===== src/rtl/instr_encoder_loader_if.sv =====
// ---------------------------------------------------------------------------
// Bus interfaces for instr_encoder_loader.
//
// instr_in_if : symbolic-instruction handshake from the program source into
//               the encoder.
//    master modport = instruction producer (drives fields and in_valid)
//    slave  modport = encoder (drives in_ready)
//
// mem_wr_if   : word-write channel from the encoder into instruction memory.
//    master modport = encoder (drives mem_valid, mem_addr, mem_wdata)
//    slave  modport = memory  (drives mem_ready)
// ---------------------------------------------------------------------------

interface instr_in_if;
   logic        in_valid;
   logic        in_ready;
   logic [2:0]  in_class;
   logic [4:0]  in_rs;
   logic [4:0]  in_rt;
   logic [4:0]  in_rd;
   logic [2:0]  in_fsel;
   logic [15:0] in_imm;
   logic [25:0] in_target;

   modport master (
      output in_valid, in_class, in_rs, in_rt, in_rd, in_fsel, in_imm, in_target,
      input  in_ready
   );

   modport slave (
      input  in_valid, in_class, in_rs, in_rt, in_rd, in_fsel, in_imm, in_target,
      output in_ready
   );
endinterface

interface mem_wr_if #(
   parameter int ADDR_W = 6
);
   logic              mem_valid;
   logic              mem_ready;
   logic [ADDR_W-1:0] mem_addr;
   logic [31:0]       mem_wdata;

   modport master (
      output mem_valid, mem_addr, mem_wdata,
      input  mem_ready
   );

   modport slave (
      input  mem_valid, mem_addr, mem_wdata,
      output mem_ready
   );
endinterface


===== src/rtl/instr_encoder_loader.sv =====
// ---------------------------------------------------------------------------
// instr_encoder_loader
//
// Turns symbolic instructions (class + register/immediate fields) into 32-bit
// MIPS words using the same opcode/funct values as the core's decoder, and
// writes them to consecutive instruction-memory addresses through a 2-entry
// output buffer. Used by test/boot logic to preload programs.
//
// Ports:
//    clk, rst_n      : clock (rising edge), asynchronous active-low reset
//    start           : pulse, restart loading at BASE_ADDR (wins over finish)
//    finish          : pulse, stop accepting and drain (only acts in LOAD)
//    inBus (slave)   : in_valid/in_ready handshake plus instruction fields
//    memBus (master) : mem_valid/mem_ready write channel, mem_addr, mem_wdata
//    busy            : high while loading or draining
//    done            : one-cycle pulse when draining completes
//    err             : sticky flag for illegal class/fsel, cleared by start
//
// Optional feature, macro INSTR_ENC_NOP_PAD_EN:
//    when defined, draining also writes NOP words (32'h0) to the remaining
//    addresses until DEPTH words have been written in total.
// ---------------------------------------------------------------------------

module instr_encoder_loader #(
   parameter int ADDR_W    = 6,
   parameter int DEPTH     = 64,
   parameter int BASE_ADDR = 0
) (
   input  logic      clk,
   input  logic      rst_n,
   input  logic      start,
   input  logic      finish,
   instr_in_if.slave inBus,
   mem_wr_if.master  memBus,
   output logic      busy,
   output logic      done,
   output logic      err
);

   localparam int CNT_W = $clog2(DEPTH + 1);

   typedef enum logic [1:0] {
      IDLE,
      LOAD,
      DRAIN
   } state_t;

   state_t            state_q, state_d;
   logic [1:0]        bufCnt_q, bufCnt_d;
   logic [ADDR_W-1:0] addr0_q, addr0_d, addr1_q, addr1_d;
   logic [31:0]       word0_q, word0_d, word1_q, word1_d;
   logic [ADDR_W-1:0] ptr_q, ptr_d;
   logic [CNT_W-1:0]  acceptCnt_q, acceptCnt_d;
   logic              err_q, err_d;
   logic              done_q, done_d;

   logic              inReady;
   logic              accept;
   logic              pop;
   logic              push;
   logic              padPush;
   logic              padDone;
   logic [31:0]       pushWord;
   logic [31:0]       encWord;
   logic              encIllegal;
   logic [5:0]        funct;
   logic [1:0]        cntAfterPop;

   // Instruction encoder. Illegal classes and R-type function selects encode
   // as an all-zero NOP and raise encIllegal so the sticky error can be set.
   always_comb begin
      encWord    = 32'h0;
      encIllegal = 1'b0;
      funct      = 6'b000000;
      case (inBus.in_fsel)
         3'd0:    funct = 6'b100000;
         3'd1:    funct = 6'b100010;
         3'd2:    funct = 6'b100100;
         3'd3:    funct = 6'b100101;
         3'd4:    funct = 6'b101010;
         default: funct = 6'b000000;
      endcase
      case (inBus.in_class)
         3'd0: begin
            if (inBus.in_fsel > 3'd4) begin
               encIllegal = 1'b1;
            end else begin
               encWord = {6'b000000, inBus.in_rs, inBus.in_rt, inBus.in_rd, 5'b00000, funct};
            end
         end
         3'd1:    encWord = {6'b100011, inBus.in_rs, inBus.in_rt, inBus.in_imm};
         3'd2:    encWord = {6'b101011, inBus.in_rs, inBus.in_rt, inBus.in_imm};
         3'd3:    encWord = {6'b000100, inBus.in_rs, inBus.in_rt, inBus.in_imm};
         3'd4:    encWord = {6'b000010, inBus.in_target};
         3'd5:    encWord = {6'b001000, inBus.in_rs, inBus.in_rt, inBus.in_imm};
         default: encIllegal = 1'b1;
      endcase
   end

   // Handshake qualifiers. Only LOAD accepts instructions, and only while the
   // buffer has room and the DEPTH quota is not used up. In DRAIN the padding
   // logic (when built in) uses the same buffer slot rules as real words.
   always_comb begin
      inReady = (state_q == LOAD) && (bufCnt_q != 2'd2) &&
                (acceptCnt_q != CNT_W'(DEPTH));
      accept  = inBus.in_valid && inReady;
      pop     = (bufCnt_q != 2'd0) && memBus.mem_ready;
`ifdef INSTR_ENC_NOP_PAD_EN
      padPush = (state_q == DRAIN) && (bufCnt_q != 2'd2) &&
                (acceptCnt_q != CNT_W'(DEPTH));
      padDone = (acceptCnt_q == CNT_W'(DEPTH));
`else
      padPush = 1'b0;
      padDone = 1'b1;
`endif
      push     = accept || padPush;
      pushWord = accept ? encWord : 32'h0;
   end

   // Next-state logic for the whole block. The buffer is a two-slot shift
   // register whose slot 0 is always the head, so the memory outputs come
   // straight from registers. A pop shifts slot 1 down; a push lands in the
   // first slot that is free after that pop. start overrides everything
   // else, including a simultaneous finish or accept.
   always_comb begin
      state_d     = state_q;
      bufCnt_d    = bufCnt_q;
      addr0_d     = addr0_q;
      addr1_d     = addr1_q;
      word0_d     = word0_q;
      word1_d     = word1_q;
      ptr_d       = ptr_q;
      acceptCnt_d = acceptCnt_q;
      err_d       = err_q;
      done_d      = 1'b0;
      cntAfterPop = bufCnt_q - {1'b0, pop};

      if (pop) begin
         addr0_d = addr1_q;
         word0_d = word1_q;
      end
      if (push) begin
         if (cntAfterPop == 2'd0) begin
            addr0_d = ptr_q;
            word0_d = pushWord;
         end else begin
            addr1_d = ptr_q;
            word1_d = pushWord;
         end
         ptr_d       = ptr_q + 1'b1;
         acceptCnt_d = acceptCnt_q + 1'b1;
      end
      bufCnt_d = cntAfterPop + {1'b0, push};

      if (accept && encIllegal) begin
         err_d = 1'b1;
      end

      case (state_q)
         IDLE: begin
         end
         LOAD: begin
            if (finish || (accept && (acceptCnt_q == CNT_W'(DEPTH - 1)))) begin
               state_d = DRAIN;
            end
         end
         DRAIN: begin
            if ((bufCnt_q == 2'd0) && padDone) begin
               state_d = IDLE;
               done_d  = 1'b1;
            end
         end
         default: state_d = IDLE;
      endcase

      if (start) begin
         state_d     = LOAD;
         bufCnt_d    = 2'd0;
         ptr_d       = ADDR_W'(BASE_ADDR);
         acceptCnt_d = '0;
         err_d       = 1'b0;
      end
   end

   // State registers. Reset clears everything at once, so any buffered words
   // are dropped without being written.
   always_ff @(posedge clk or negedge rst_n) begin
      if (!rst_n) begin
         state_q     <= IDLE;
         bufCnt_q    <= 2'd0;
         addr0_q     <= '0;
         addr1_q     <= '0;
         word0_q     <= 32'h0;
         word1_q     <= 32'h0;
         ptr_q       <= ADDR_W'(BASE_ADDR);
         acceptCnt_q <= '0;
         err_q       <= 1'b0;
         done_q      <= 1'b0;
      end else begin
         state_q     <= state_d;
         bufCnt_q    <= bufCnt_d;
         addr0_q     <= addr0_d;
         addr1_q     <= addr1_d;
         word0_q     <= word0_d;
         word1_q     <= word1_d;
         ptr_q       <= ptr_d;
         acceptCnt_q <= acceptCnt_d;
         err_q       <= err_d;
         done_q      <= done_d;
      end
   end

   // Output drive: everything comes from registered state.
   assign inBus.in_ready   = inReady;
   assign memBus.mem_valid = (bufCnt_q != 2'd0);
   assign memBus.mem_addr  = addr0_q;
   assign memBus.mem_wdata = word0_q;
   assign busy             = (state_q != IDLE);
   assign done             = done_q;
   assign err              = err_q;

endmodule


===== src/flat_wrapper.sv =====
// flat-port wrapper written by rule: the top's interface ports become plain ports
module instr_encoder_loader_flat 
#(
   parameter int ADDR_W    = 6,
   parameter int DEPTH     = 64,
   parameter int BASE_ADDR = 0
)
  (clk, rst_n, start, finish, busy, done, err, inBus_in_valid, inBus_in_class, inBus_in_rs, inBus_in_rt, inBus_in_rd, inBus_in_fsel, inBus_in_imm, inBus_in_target, inBus_in_ready, memBus_mem_valid, memBus_mem_addr, memBus_mem_wdata, memBus_mem_ready);
  instr_in_if inBus_i ();
  mem_wr_if #(.ADDR_W(ADDR_W)) memBus_i ();
  input  logic clk;
  input  logic rst_n;
  input  logic start;
  input  logic finish;
  output logic busy;
  output logic done;
  output logic err;
  input wire logic [$bits(inBus_i.in_valid)-1:0] inBus_in_valid;
  input wire logic [$bits(inBus_i.in_class)-1:0] inBus_in_class;
  input wire logic [$bits(inBus_i.in_rs)-1:0] inBus_in_rs;
  input wire logic [$bits(inBus_i.in_rt)-1:0] inBus_in_rt;
  input wire logic [$bits(inBus_i.in_rd)-1:0] inBus_in_rd;
  input wire logic [$bits(inBus_i.in_fsel)-1:0] inBus_in_fsel;
  input wire logic [$bits(inBus_i.in_imm)-1:0] inBus_in_imm;
  input wire logic [$bits(inBus_i.in_target)-1:0] inBus_in_target;
  output wire logic [$bits(inBus_i.in_ready)-1:0] inBus_in_ready;
  output wire logic [$bits(memBus_i.mem_valid)-1:0] memBus_mem_valid;
  output wire logic [$bits(memBus_i.mem_addr)-1:0] memBus_mem_addr;
  output wire logic [$bits(memBus_i.mem_wdata)-1:0] memBus_mem_wdata;
  input wire logic [$bits(memBus_i.mem_ready)-1:0] memBus_mem_ready;
  assign inBus_i.in_valid = inBus_in_valid;
  assign inBus_i.in_class = inBus_in_class;
  assign inBus_i.in_rs = inBus_in_rs;
  assign inBus_i.in_rt = inBus_in_rt;
  assign inBus_i.in_rd = inBus_in_rd;
  assign inBus_i.in_fsel = inBus_in_fsel;
  assign inBus_i.in_imm = inBus_in_imm;
  assign inBus_i.in_target = inBus_in_target;
  assign inBus_in_ready = inBus_i.in_ready;
  assign memBus_mem_valid = memBus_i.mem_valid;
  assign memBus_mem_addr = memBus_i.mem_addr;
  assign memBus_mem_wdata = memBus_i.mem_wdata;
  assign memBus_i.mem_ready = memBus_mem_ready;
  instr_encoder_loader #(.ADDR_W(ADDR_W), .DEPTH(DEPTH), .BASE_ADDR(BASE_ADDR)) u_core (.clk(clk), .rst_n(rst_n), .start(start), .finish(finish), .inBus(inBus_i), .memBus(memBus_i), .busy(busy), .done(done), .err(err));
endmodule

===== config.mk =====
export PLATFORM = asap7
export DESIGN_NAME = instr_encoder_loader_flat
export DESIGN_NICKNAME = d
export VERILOG_FILES = /design/src/rtl/instr_encoder_loader_if.sv /design/src/rtl/instr_encoder_loader.sv /design/src/flat_wrapper.sv
export SDC_FILE = /design/constraint.sdc
export NUM_CORES = 1
export LEC_CHECK = 0
export BUFFER_PORTS_ARGS = -buffer_cell BUFx4_ASAP7_75t_R
export CAP_MARGIN = 20
export CORE_MARGIN = 3
export CORE_UTILIZATION = 32
export CORNER = BC
export DETAILED_ROUTE_END_ITERATION = 8
export GPL_ROUTABILITY_DRIVEN = 1
export GPL_TIMING_DRIVEN = 0
export PLACE_DENSITY = 0.53
export RECOVER_POWER = 25
export SLEW_MARGIN = 15
export SYNTH_ARGS = -nofsm -noshare
export SYNTH_HDL_FRONTEND = slang
export SYNTH_SLANG_ARGS = --single-unit

===== constraint.sdc =====
# times in ps, capacitances in fF
create_clock -name clk -period 200 [get_ports clk]
set_input_delay 20 -clock clk [delete_from_list [all_inputs] [get_ports clk]]
set_output_delay 20 -clock clk [all_outputs]
set_load 2 [all_outputs]

==> results of run 1 <==
metrics by stage:
step	cells	power [mW]	hold WS [ps]	util	TNS, ps
final	852	2.39	3.44	0.448	-293
after global routing	852	2.47	1.09	0.448	-460
after CTS	842	2.37	2.07	0.438	-245
after detailed placement	800	1.88	33.6	0.415	-836
after global placement	800	1.87	33.6	0.415	-738
after floorplan	583	1.61	3.10	-	0
final cells by class:
cell class / count / area (sq um) / area share
buffer: 34 / 3.97 / 0.0407
clock buffer: 15 / 1.88 / 0.0193
inverter: 70 / 3.12 / 0.0321
multi-input combinational: 296 / 31.7 / 0.325
sequential: 92 / 34.9 / 0.358
tap: 108 / 3.15 / 0.0323
tie: 92 / 4.02 / 0.0413
timing repair buffer: 145 / 14.7 / 0.151
layout by cell type (no fill, tap or decap), drive strengths merged, types with 2 or more instances in the layout:
cell	instances
NOR2	6
AO222	7
OR2	11
AND3	12
OA21	41
TIEHI	92
OAI21	10
BUF	194
NAND2	60
AND2	10
AO32	16
INV	70
XNOR2	4
OR4	8
AND4	3
XOR2	3
DFFASRHQN	92
AOI21	2
OA211	40
AO221	3
AO21	48
OR3	9
worst min-delay path, stage by stage:
cell,delay [ps]
BUFx4,15
AO32x1,14
AO21x2,16
how the worst min path moves through the flow:
stage	slack, ps	depth (start not counted)	startpoint	end
CTS	2	3	inBus_in_imm[4]	u_core.memBus.mem_wdata[4]$_DFF_PN0_
global placement	34	2	start	u_core.state_q[1]$_DFFE_PN0P_
global route	1	3	inBus_in_imm[10]	u_core.memBus.mem_wdata[10]$_DFF_PN0_
detailed placement	34	2	start	u_core.state_q[1]$_DFFE_PN0P_
finish	3	3	inBus_in_imm[9]	u_core.memBus.mem_wdata[9]$_DFF_PN0_
floorplan	3	0	rst_n	u_core.acceptCnt_q[0]$_DFFE_PN0P_
routing by layer:
layer / global-route usage / vias up / share of wire
M7: 0 / - / 0
M6: 0 / 0 / 0
M5: 0.0230 / 0 / 0.069
M4: 0.0302 / 73 / 0.11
M3: 0.100 / 311 / 0.44
M2: 0.120 / 3242 / 0.38
M1: - / 2095 / -
state kept, by name, summed over array words and instances, names as in the netlist:
name                     flops
u_core.state_q               2
u_core.memBus.mem_addr       6
u_core.bufCnt_q              2
u_core.word1_q              30
u_core.done                  1
u_core.memBus.mem_wdata     31
u_core.acceptCnt_q           7
u_core.ptr_q                 6
u_core.err                   1
u_core.addr1_q               6
cells by family after synthesis:
kind of cell	count (synthesis)
and+or+nand+nor	119
DFF	92
xor gates and xnor gates	7
other	1
buffers and inverters	105
AOI/OAI and AO/OA	168
where the power goes:
part | internal, mW | switching, mW | total, mW
clock | 0.232 | 0.224 | 0.456
combinational | 0.569 | 0.373 | 0.942
sequential | 0.865 | 0.126 | 0.990
what timing repair did:
item	4_1_cts	5_1_grt
endpoints found under the setup margin	80	81
gates resized for setup	25	31
setup buffers	19	7
hold buffers	3	1
cloned	6	2
endpoints found under the hold margin	3	1
pin swaps	30	25
==> results.json, run 1 <==
{
  "status": "complete, but fails checks",
  "violations": "max-slew violations, negative setup slack",
  "clk_pin_slew_ps": 20,
  "path_cells": "BUFx6f > INVx3 > AO211x2 > OR3x2 > BUFx6f > BUFx6f > XNOR2x2 > AND2x2",
  "path_max_fanout": 8,
  "grt_max_degree": 93,
  "drt_iter0_drc": 149,
  "grt_pass1_vias": 5181,
  "cp_slowest_stage_delay_ps": 44,
  "clock-sinks": 92,
  "cp.depth": 8,
  "rrSetupSlack_ps": -8,
  "place_area_sq_um": 90.1,
  "gp_congestion": 0.519,
  "synth_xor_area_frac": 0.0157,
  "dr_total_vias": 5721,
  "path_buf_inv": 4,
  "worstHoldPathType": "primary input to flop",
  "reg2reg_from": "u_core.bufCnt_q[1]$_DFF_PN0_",
  "syn_avg_cell_area_sq_um": 0.146,
  "path_class": "flop to flop",
  "finalHoldViolations": 0,
  "netlist_area_sq_um": 71.7,
  "synth-adder-area-share": 0,
  "yosys-top-cells-area": "DFFASRHQNx1, NAND2x1, OA211x2, OA21x2, INVx1",
  "max_freq_mhz": 4800,
  "synth_compound_area_frac": 0.260,
  "dieArea_sq_um": 440,
  "cts_tree": "done",
  "period_minus_slack_ps": 208,
  "yosys-top-cells-count": "DFFASRHQNx1, INVx1, NAND2x1",
  "synth_comb_area_leader": "compound AO/OA/AOI/OAI gates",
  "drt_first_pass_iters": 5,
  "wl_per_cell_um": 2.45,
  "worstSetupEndpointType": "flop",
  "yosys.area.top_type_share": 0.487,
  "ys_warn_count": 1,
  "cp.arrival_ps": 244,
  "yosysTopAreaCell": "DFFASRHQNx1",
  "portBuffers": 109,
  "place_hpwl_um": 1480,
  "gr-total-overflow": 0,
  "drc": 0,
  "chipWidth_um": 21.0,
  "drive_gt1_frac": 0.487,
  "htreeDepth": 3,
  "wirelength_um": 2090,
  "clock_latency_ps": 49,
  "vdd_ir_drop_max_mv": 6.41,
  "fin_area_sq_um": 97.4,
  "drtAntennaViolNets": 0,
  "area_delta_synth_final_pct": 35.8,
  "fp.dieH_um": 21.0,
  "synthArstFlopShare": 1.00,
  "grt.total_usage": 0.0554,
  "clockRootBuffer": "BUFx4",
  "slew_headroom": -0.000433,
  "cpLargestDelayFamily": "buffers and inverters",
  "yosys.area_share.simple": 0.151,
  "drv_cap": 0,
  "insertedDiodeCount": 0,
  "power.density_nw_per_um2": 24500,
  "r2r_cells": 8,
  "nNetsFinal": 809,
  "ys_ff_latch": 92,
  "cts_buffer_depth": 2,
  "dp_slack_ps": -17.1,
  "m3_length_um": 921,
  "vias_per_cell": 6.71,
  "num-fill-cells": 1093,
  "setup_ws_ps": -8.14,
  "syn_inst": 492,
  "setup_violations": 57,
  "fin_crit_sh": 1.04,
  "start_util": 0.330,
  "cp_slowest_cell": "DFFASRHQNx1",
  "p_leak_nw": 53.1,
  "startpoint": "u_core.bufCnt_q[1]$_DFF_PN0_",
  "worst_r2r_endpoint": "u_core.acceptCnt_q[0]$_DFFE_PN0P_",
  "ys_types": 33,
  "slew_violations": 3,
  "yosys_most_used_dff": "DFFASRHQNx1",
  "routed-wl-m4_um": 231,
  "worst_pin_slew_ps": 320,
  "cts_buffers": 9,
  "num_rows": 54,
  "synth_most_common_cell": "DFFASRHQNx1",
  "synth-seq-area-share": 0.487,
  "core_area_sq_um": 217,
  "ios": 112,
  "crit_path_end": "u_core.acceptCnt_q[0]$_DFFE_PN0P_",
  "skew_ps": 3.71,
  "start_kind": "flop",
  "grt_pass1_wl_um": 3040,
  "crit_top_cell": "BUFx6f",
  "drt-m2-wl_um": 788,
  "rsz0062_at_grt": "true",
  "crit_required_ps": 236
}
(Power assumes the default switching activity.)
==> run 2: changes to the inputs <==
--- a/config.mk
+++ b/config.mk
@@ -13,7 +13,7 @@
 export DETAILED_ROUTE_END_ITERATION = 8
 export GPL_ROUTABILITY_DRIVEN = 1
 export GPL_TIMING_DRIVEN = 0
-export PLACE_DENSITY = 0.53
+export PLACE_DENSITY = 0.55
 export RECOVER_POWER = 25
 export SLEW_MARGIN = 15
 export SYNTH_ARGS = -nofsm -noshare
==> run 2 against run 1 <==
  * The run still ends with max-slew violations, negative setup slack unresolved
  * Clock power down 2%
  * Register-to-register slack better by 2 ps
  * Routed wire length fell by 1.3%
  * Global-route usage fell by 0.056 points
  * Largest power group unchanged
==> results.json, run 2 (same netlist as run 1, synthesis figures left out) <==
{
  "layout.cells.non_filler": 846,
  "wirelength_um": 2060,
  "reg2reg_from": "u_core.bufCnt_q[1]$_DFF_PN0_",
  "drt_iter0_drc": 136,
  "core_area_sq_um": 217,
  "skew_ps": 3.85,
  "area_delta_synth_final_pct": 34.7,
  "clockRootBuffer": "BUFx4",
  "fp.dieH_um": 21.0,
  "cts_buffer_depth": 2,
  "min_from": "inBus_in_imm[4]",
  "grt_max_degree": 93,
  "worst_pin_slew_ps": 323,
  "status": "complete, but fails checks",
  "grt_pass1_wl_um": 3010,
  "clock-sinks": 92,
  "place_hpwl_um": 1500,
  "drive_gt1_frac": 0.491,
  "worstHoldPathType": "primary input to flop",
  "wl_per_cell_um": 2.43,
  "rsz0062_at_grt": "true",
  "setup_violations": 58,
  "chipWidth_um": 21.0,
  "crit_top_cell": "BUFx6f",
  "cp_slowest_cell": "DFFASRHQNx1",
  "rrSetupSlack_ps": -6,
  "clk_pin_slew_ps": 19,
  "ios": 112,
  "dp_cells": 800,
  "p_leak_nw": 52.1,
  "tns_ps": -202,
  "vias_per_cell": 6.63,
  "insertedDiodeCount": 0,
  "period_minus_slack_ps": 206,
  "start_util": 0.330,
  "path_max_fanout": 6,
  "grt.total_usage": 0.0549,
  "num_rows": 54,
  "use_m4": 0.0253,
  "setup_ws_ps": -5.67,
  "gp_congestion": 0.529,
  "dieArea_sq_um": 440,
  "grt_pass1_vias": 5209,
  "use_m2": 0.120,
  "path_buf_inv": 4,
  "max_freq_mhz": 4860,
  "dr_total_vias": 5612,
  "cpLargestDelayFamily": "compound AO/OA/AOI/OAI gates",
  "path_class": "flop to flop",
  "drtAntennaViolNets": 0,
  "nNetsFinal": 802,
  "vdd_ir_drop_max_mv": 5.86,
  "drc": 0,
  "cp.arrival_ps": 249,
  "htreeDepth": 3,
  "cp_slowest_stage_delay_ps": 44,
  "final_common_cell": "BUFx4",
  "start_kind": "flop",
  "portBuffers": 109,
  "crit_required_ps": 244,
  "drt_first_pass_iters": 4,
  "violations": "max-slew violations, negative setup slack",
  "largest_reg_flops": 31,
  "final_cell_mix": "BUFx4, DFFASRHQNx1, TIEHIx1",
  "cts_buffers": 9,
  "worstSetupEndpointType": "flop",
  "path_cells": "BUFx6f > INVx3 > AO211x2 > OR4x2 > BUFx6f > BUFx6f > OA211x2 > AO21x2",
  "gr-max-usage-layer": "M2",
  "global_route.usage.m3": 0.0994,
  "power.density_nw_per_um2": 24700,
  "finalHoldViolations": 0,
  "hold_depth": 3,
  "fin_crit_sh": 1.03,
  "clock_latency_ps": 49,
  "drv_cap": 0,
  "r2r_cells": 8,
  "slew_violations": 21,
  "min_to": "u_core.memBus.mem_wdata[4]$_DFF_PN0_",
  "cts_tree": "done",
  "slew_headroom": -0.0109,
  "gr-total-overflow": 0,
  "worst_r2r_endpoint": "u_core.memBus.mem_wdata[13]$_DFF_PN0_"
}
==> run 2: repair_timing <==
action | in CTS | in global routing
gates cloned | 5 | 2
gates resized for setup | 20 | 32
setup endpoints to repair | 81 | 75
hold buffers | 2 | 2
pin swaps | 33 | 10
endpoints found under the hold margin | 3 | 4
setup buffers | 18 | 3
==> run 2: how the worst max path moves through the flow <==
stage / startpoint / endpoint / depth (start not counted) / slack (ps)
6_report: u_core.bufCnt_q[1]$_DFF_PN0_ / u_core.memBus.mem_wdata[13]$_DFF_PN0_ / 8 / -6
5_1_grt: u_core.bufCnt_q[1]$_DFF_PN0_ / u_core.memBus.mem_wdata[13]$_DFF_PN0_ / 8 / -11
4_1_cts: u_core.bufCnt_q[1]$_DFF_PN0_ / u_core.memBus.mem_wdata[13]$_DFF_PN0_ / 8 / -7
3_5_place_dp: u_core.state_q[1]$_DFFE_PN0P_ / u_core.memBus.mem_wdata[8]$_DFF_PN0_ / 6 / -16
3_3_place_gp: u_core.state_q[1]$_DFFE_PN0P_ / u_core.memBus.mem_wdata[11]$_DFF_PN0_ / 6 / -15
2_1_floorplan: u_core.acceptCnt_q[2]$_DFFE_PN0P_ / u_core.word1_q[0]$_DFFE_PN0P_ / 7 / 3
==> run 2: metrics by stage <==
stage / hold slack, ps / worst slack (ps) / utilization / power [mW] / cell area [sq um]
5_1_grt: 1.46 / -10.6 / 0.444 / 2.47 / 96.6
3_3_place_gp: 33.5 / -15.0 / 0.415 / 1.87 / 90.1
3_5_place_dp: 33.5 / -16.1 / 0.415 / 1.88 / 90.1
6_report: 3.54 / -5.67 / 0.444 / 2.39 / 96.6
2_1_floorplan: 3.10 / 3.11 / - / 1.61 / 75.8
4_1_cts: 0.0219 / -6.52 / 0.435 / 2.35 / 94.5
==> run 2: layout make-up <==
cell class | count | area, sq um
Buffer | 33 | 3.31
Timing Repair Buffer | 140 | 14.3
Fill cell | 1120 | 121
Inverter | 70 | 3.12
Multi-Input combinational cell | 295 | 31.9
Sequential cell | 92 | 34.9
Tie cell | 92 | 4.02
Tap cell | 108 | 3.15
Clock buffer | 16 | 1.85
==> run 2: worst reg2reg max path: stages (launching register included) <==
cell and delay (ps):
DFFASRHQNx1 44, BUFx6f 16, INVx3 5, AO211x2 23
OR4x2 37, BUFx6f 18, BUFx6f 15, OA211x2 26
AO21x2 18
==> run 2: per-layer routing <==
| layer | wire [um] | share of wire |
|---|---|---|
| M6 | 0 | 0 |
| M4 | 220 | 0.11 |
| M5 | 143 | 0.069 |
| M7 | 0 | 0 |
| M2 | 798 | 0.39 |
| M3 | 896 | 0.44 |
==> run 2: report_power, final <==
part / internal (mW) / switching (mW)
Sequential: 0.865 / 0.134
Clock: 0.222 / 0.225
Combinational: 0.568 / 0.372
Total: 1.66 / 0.731
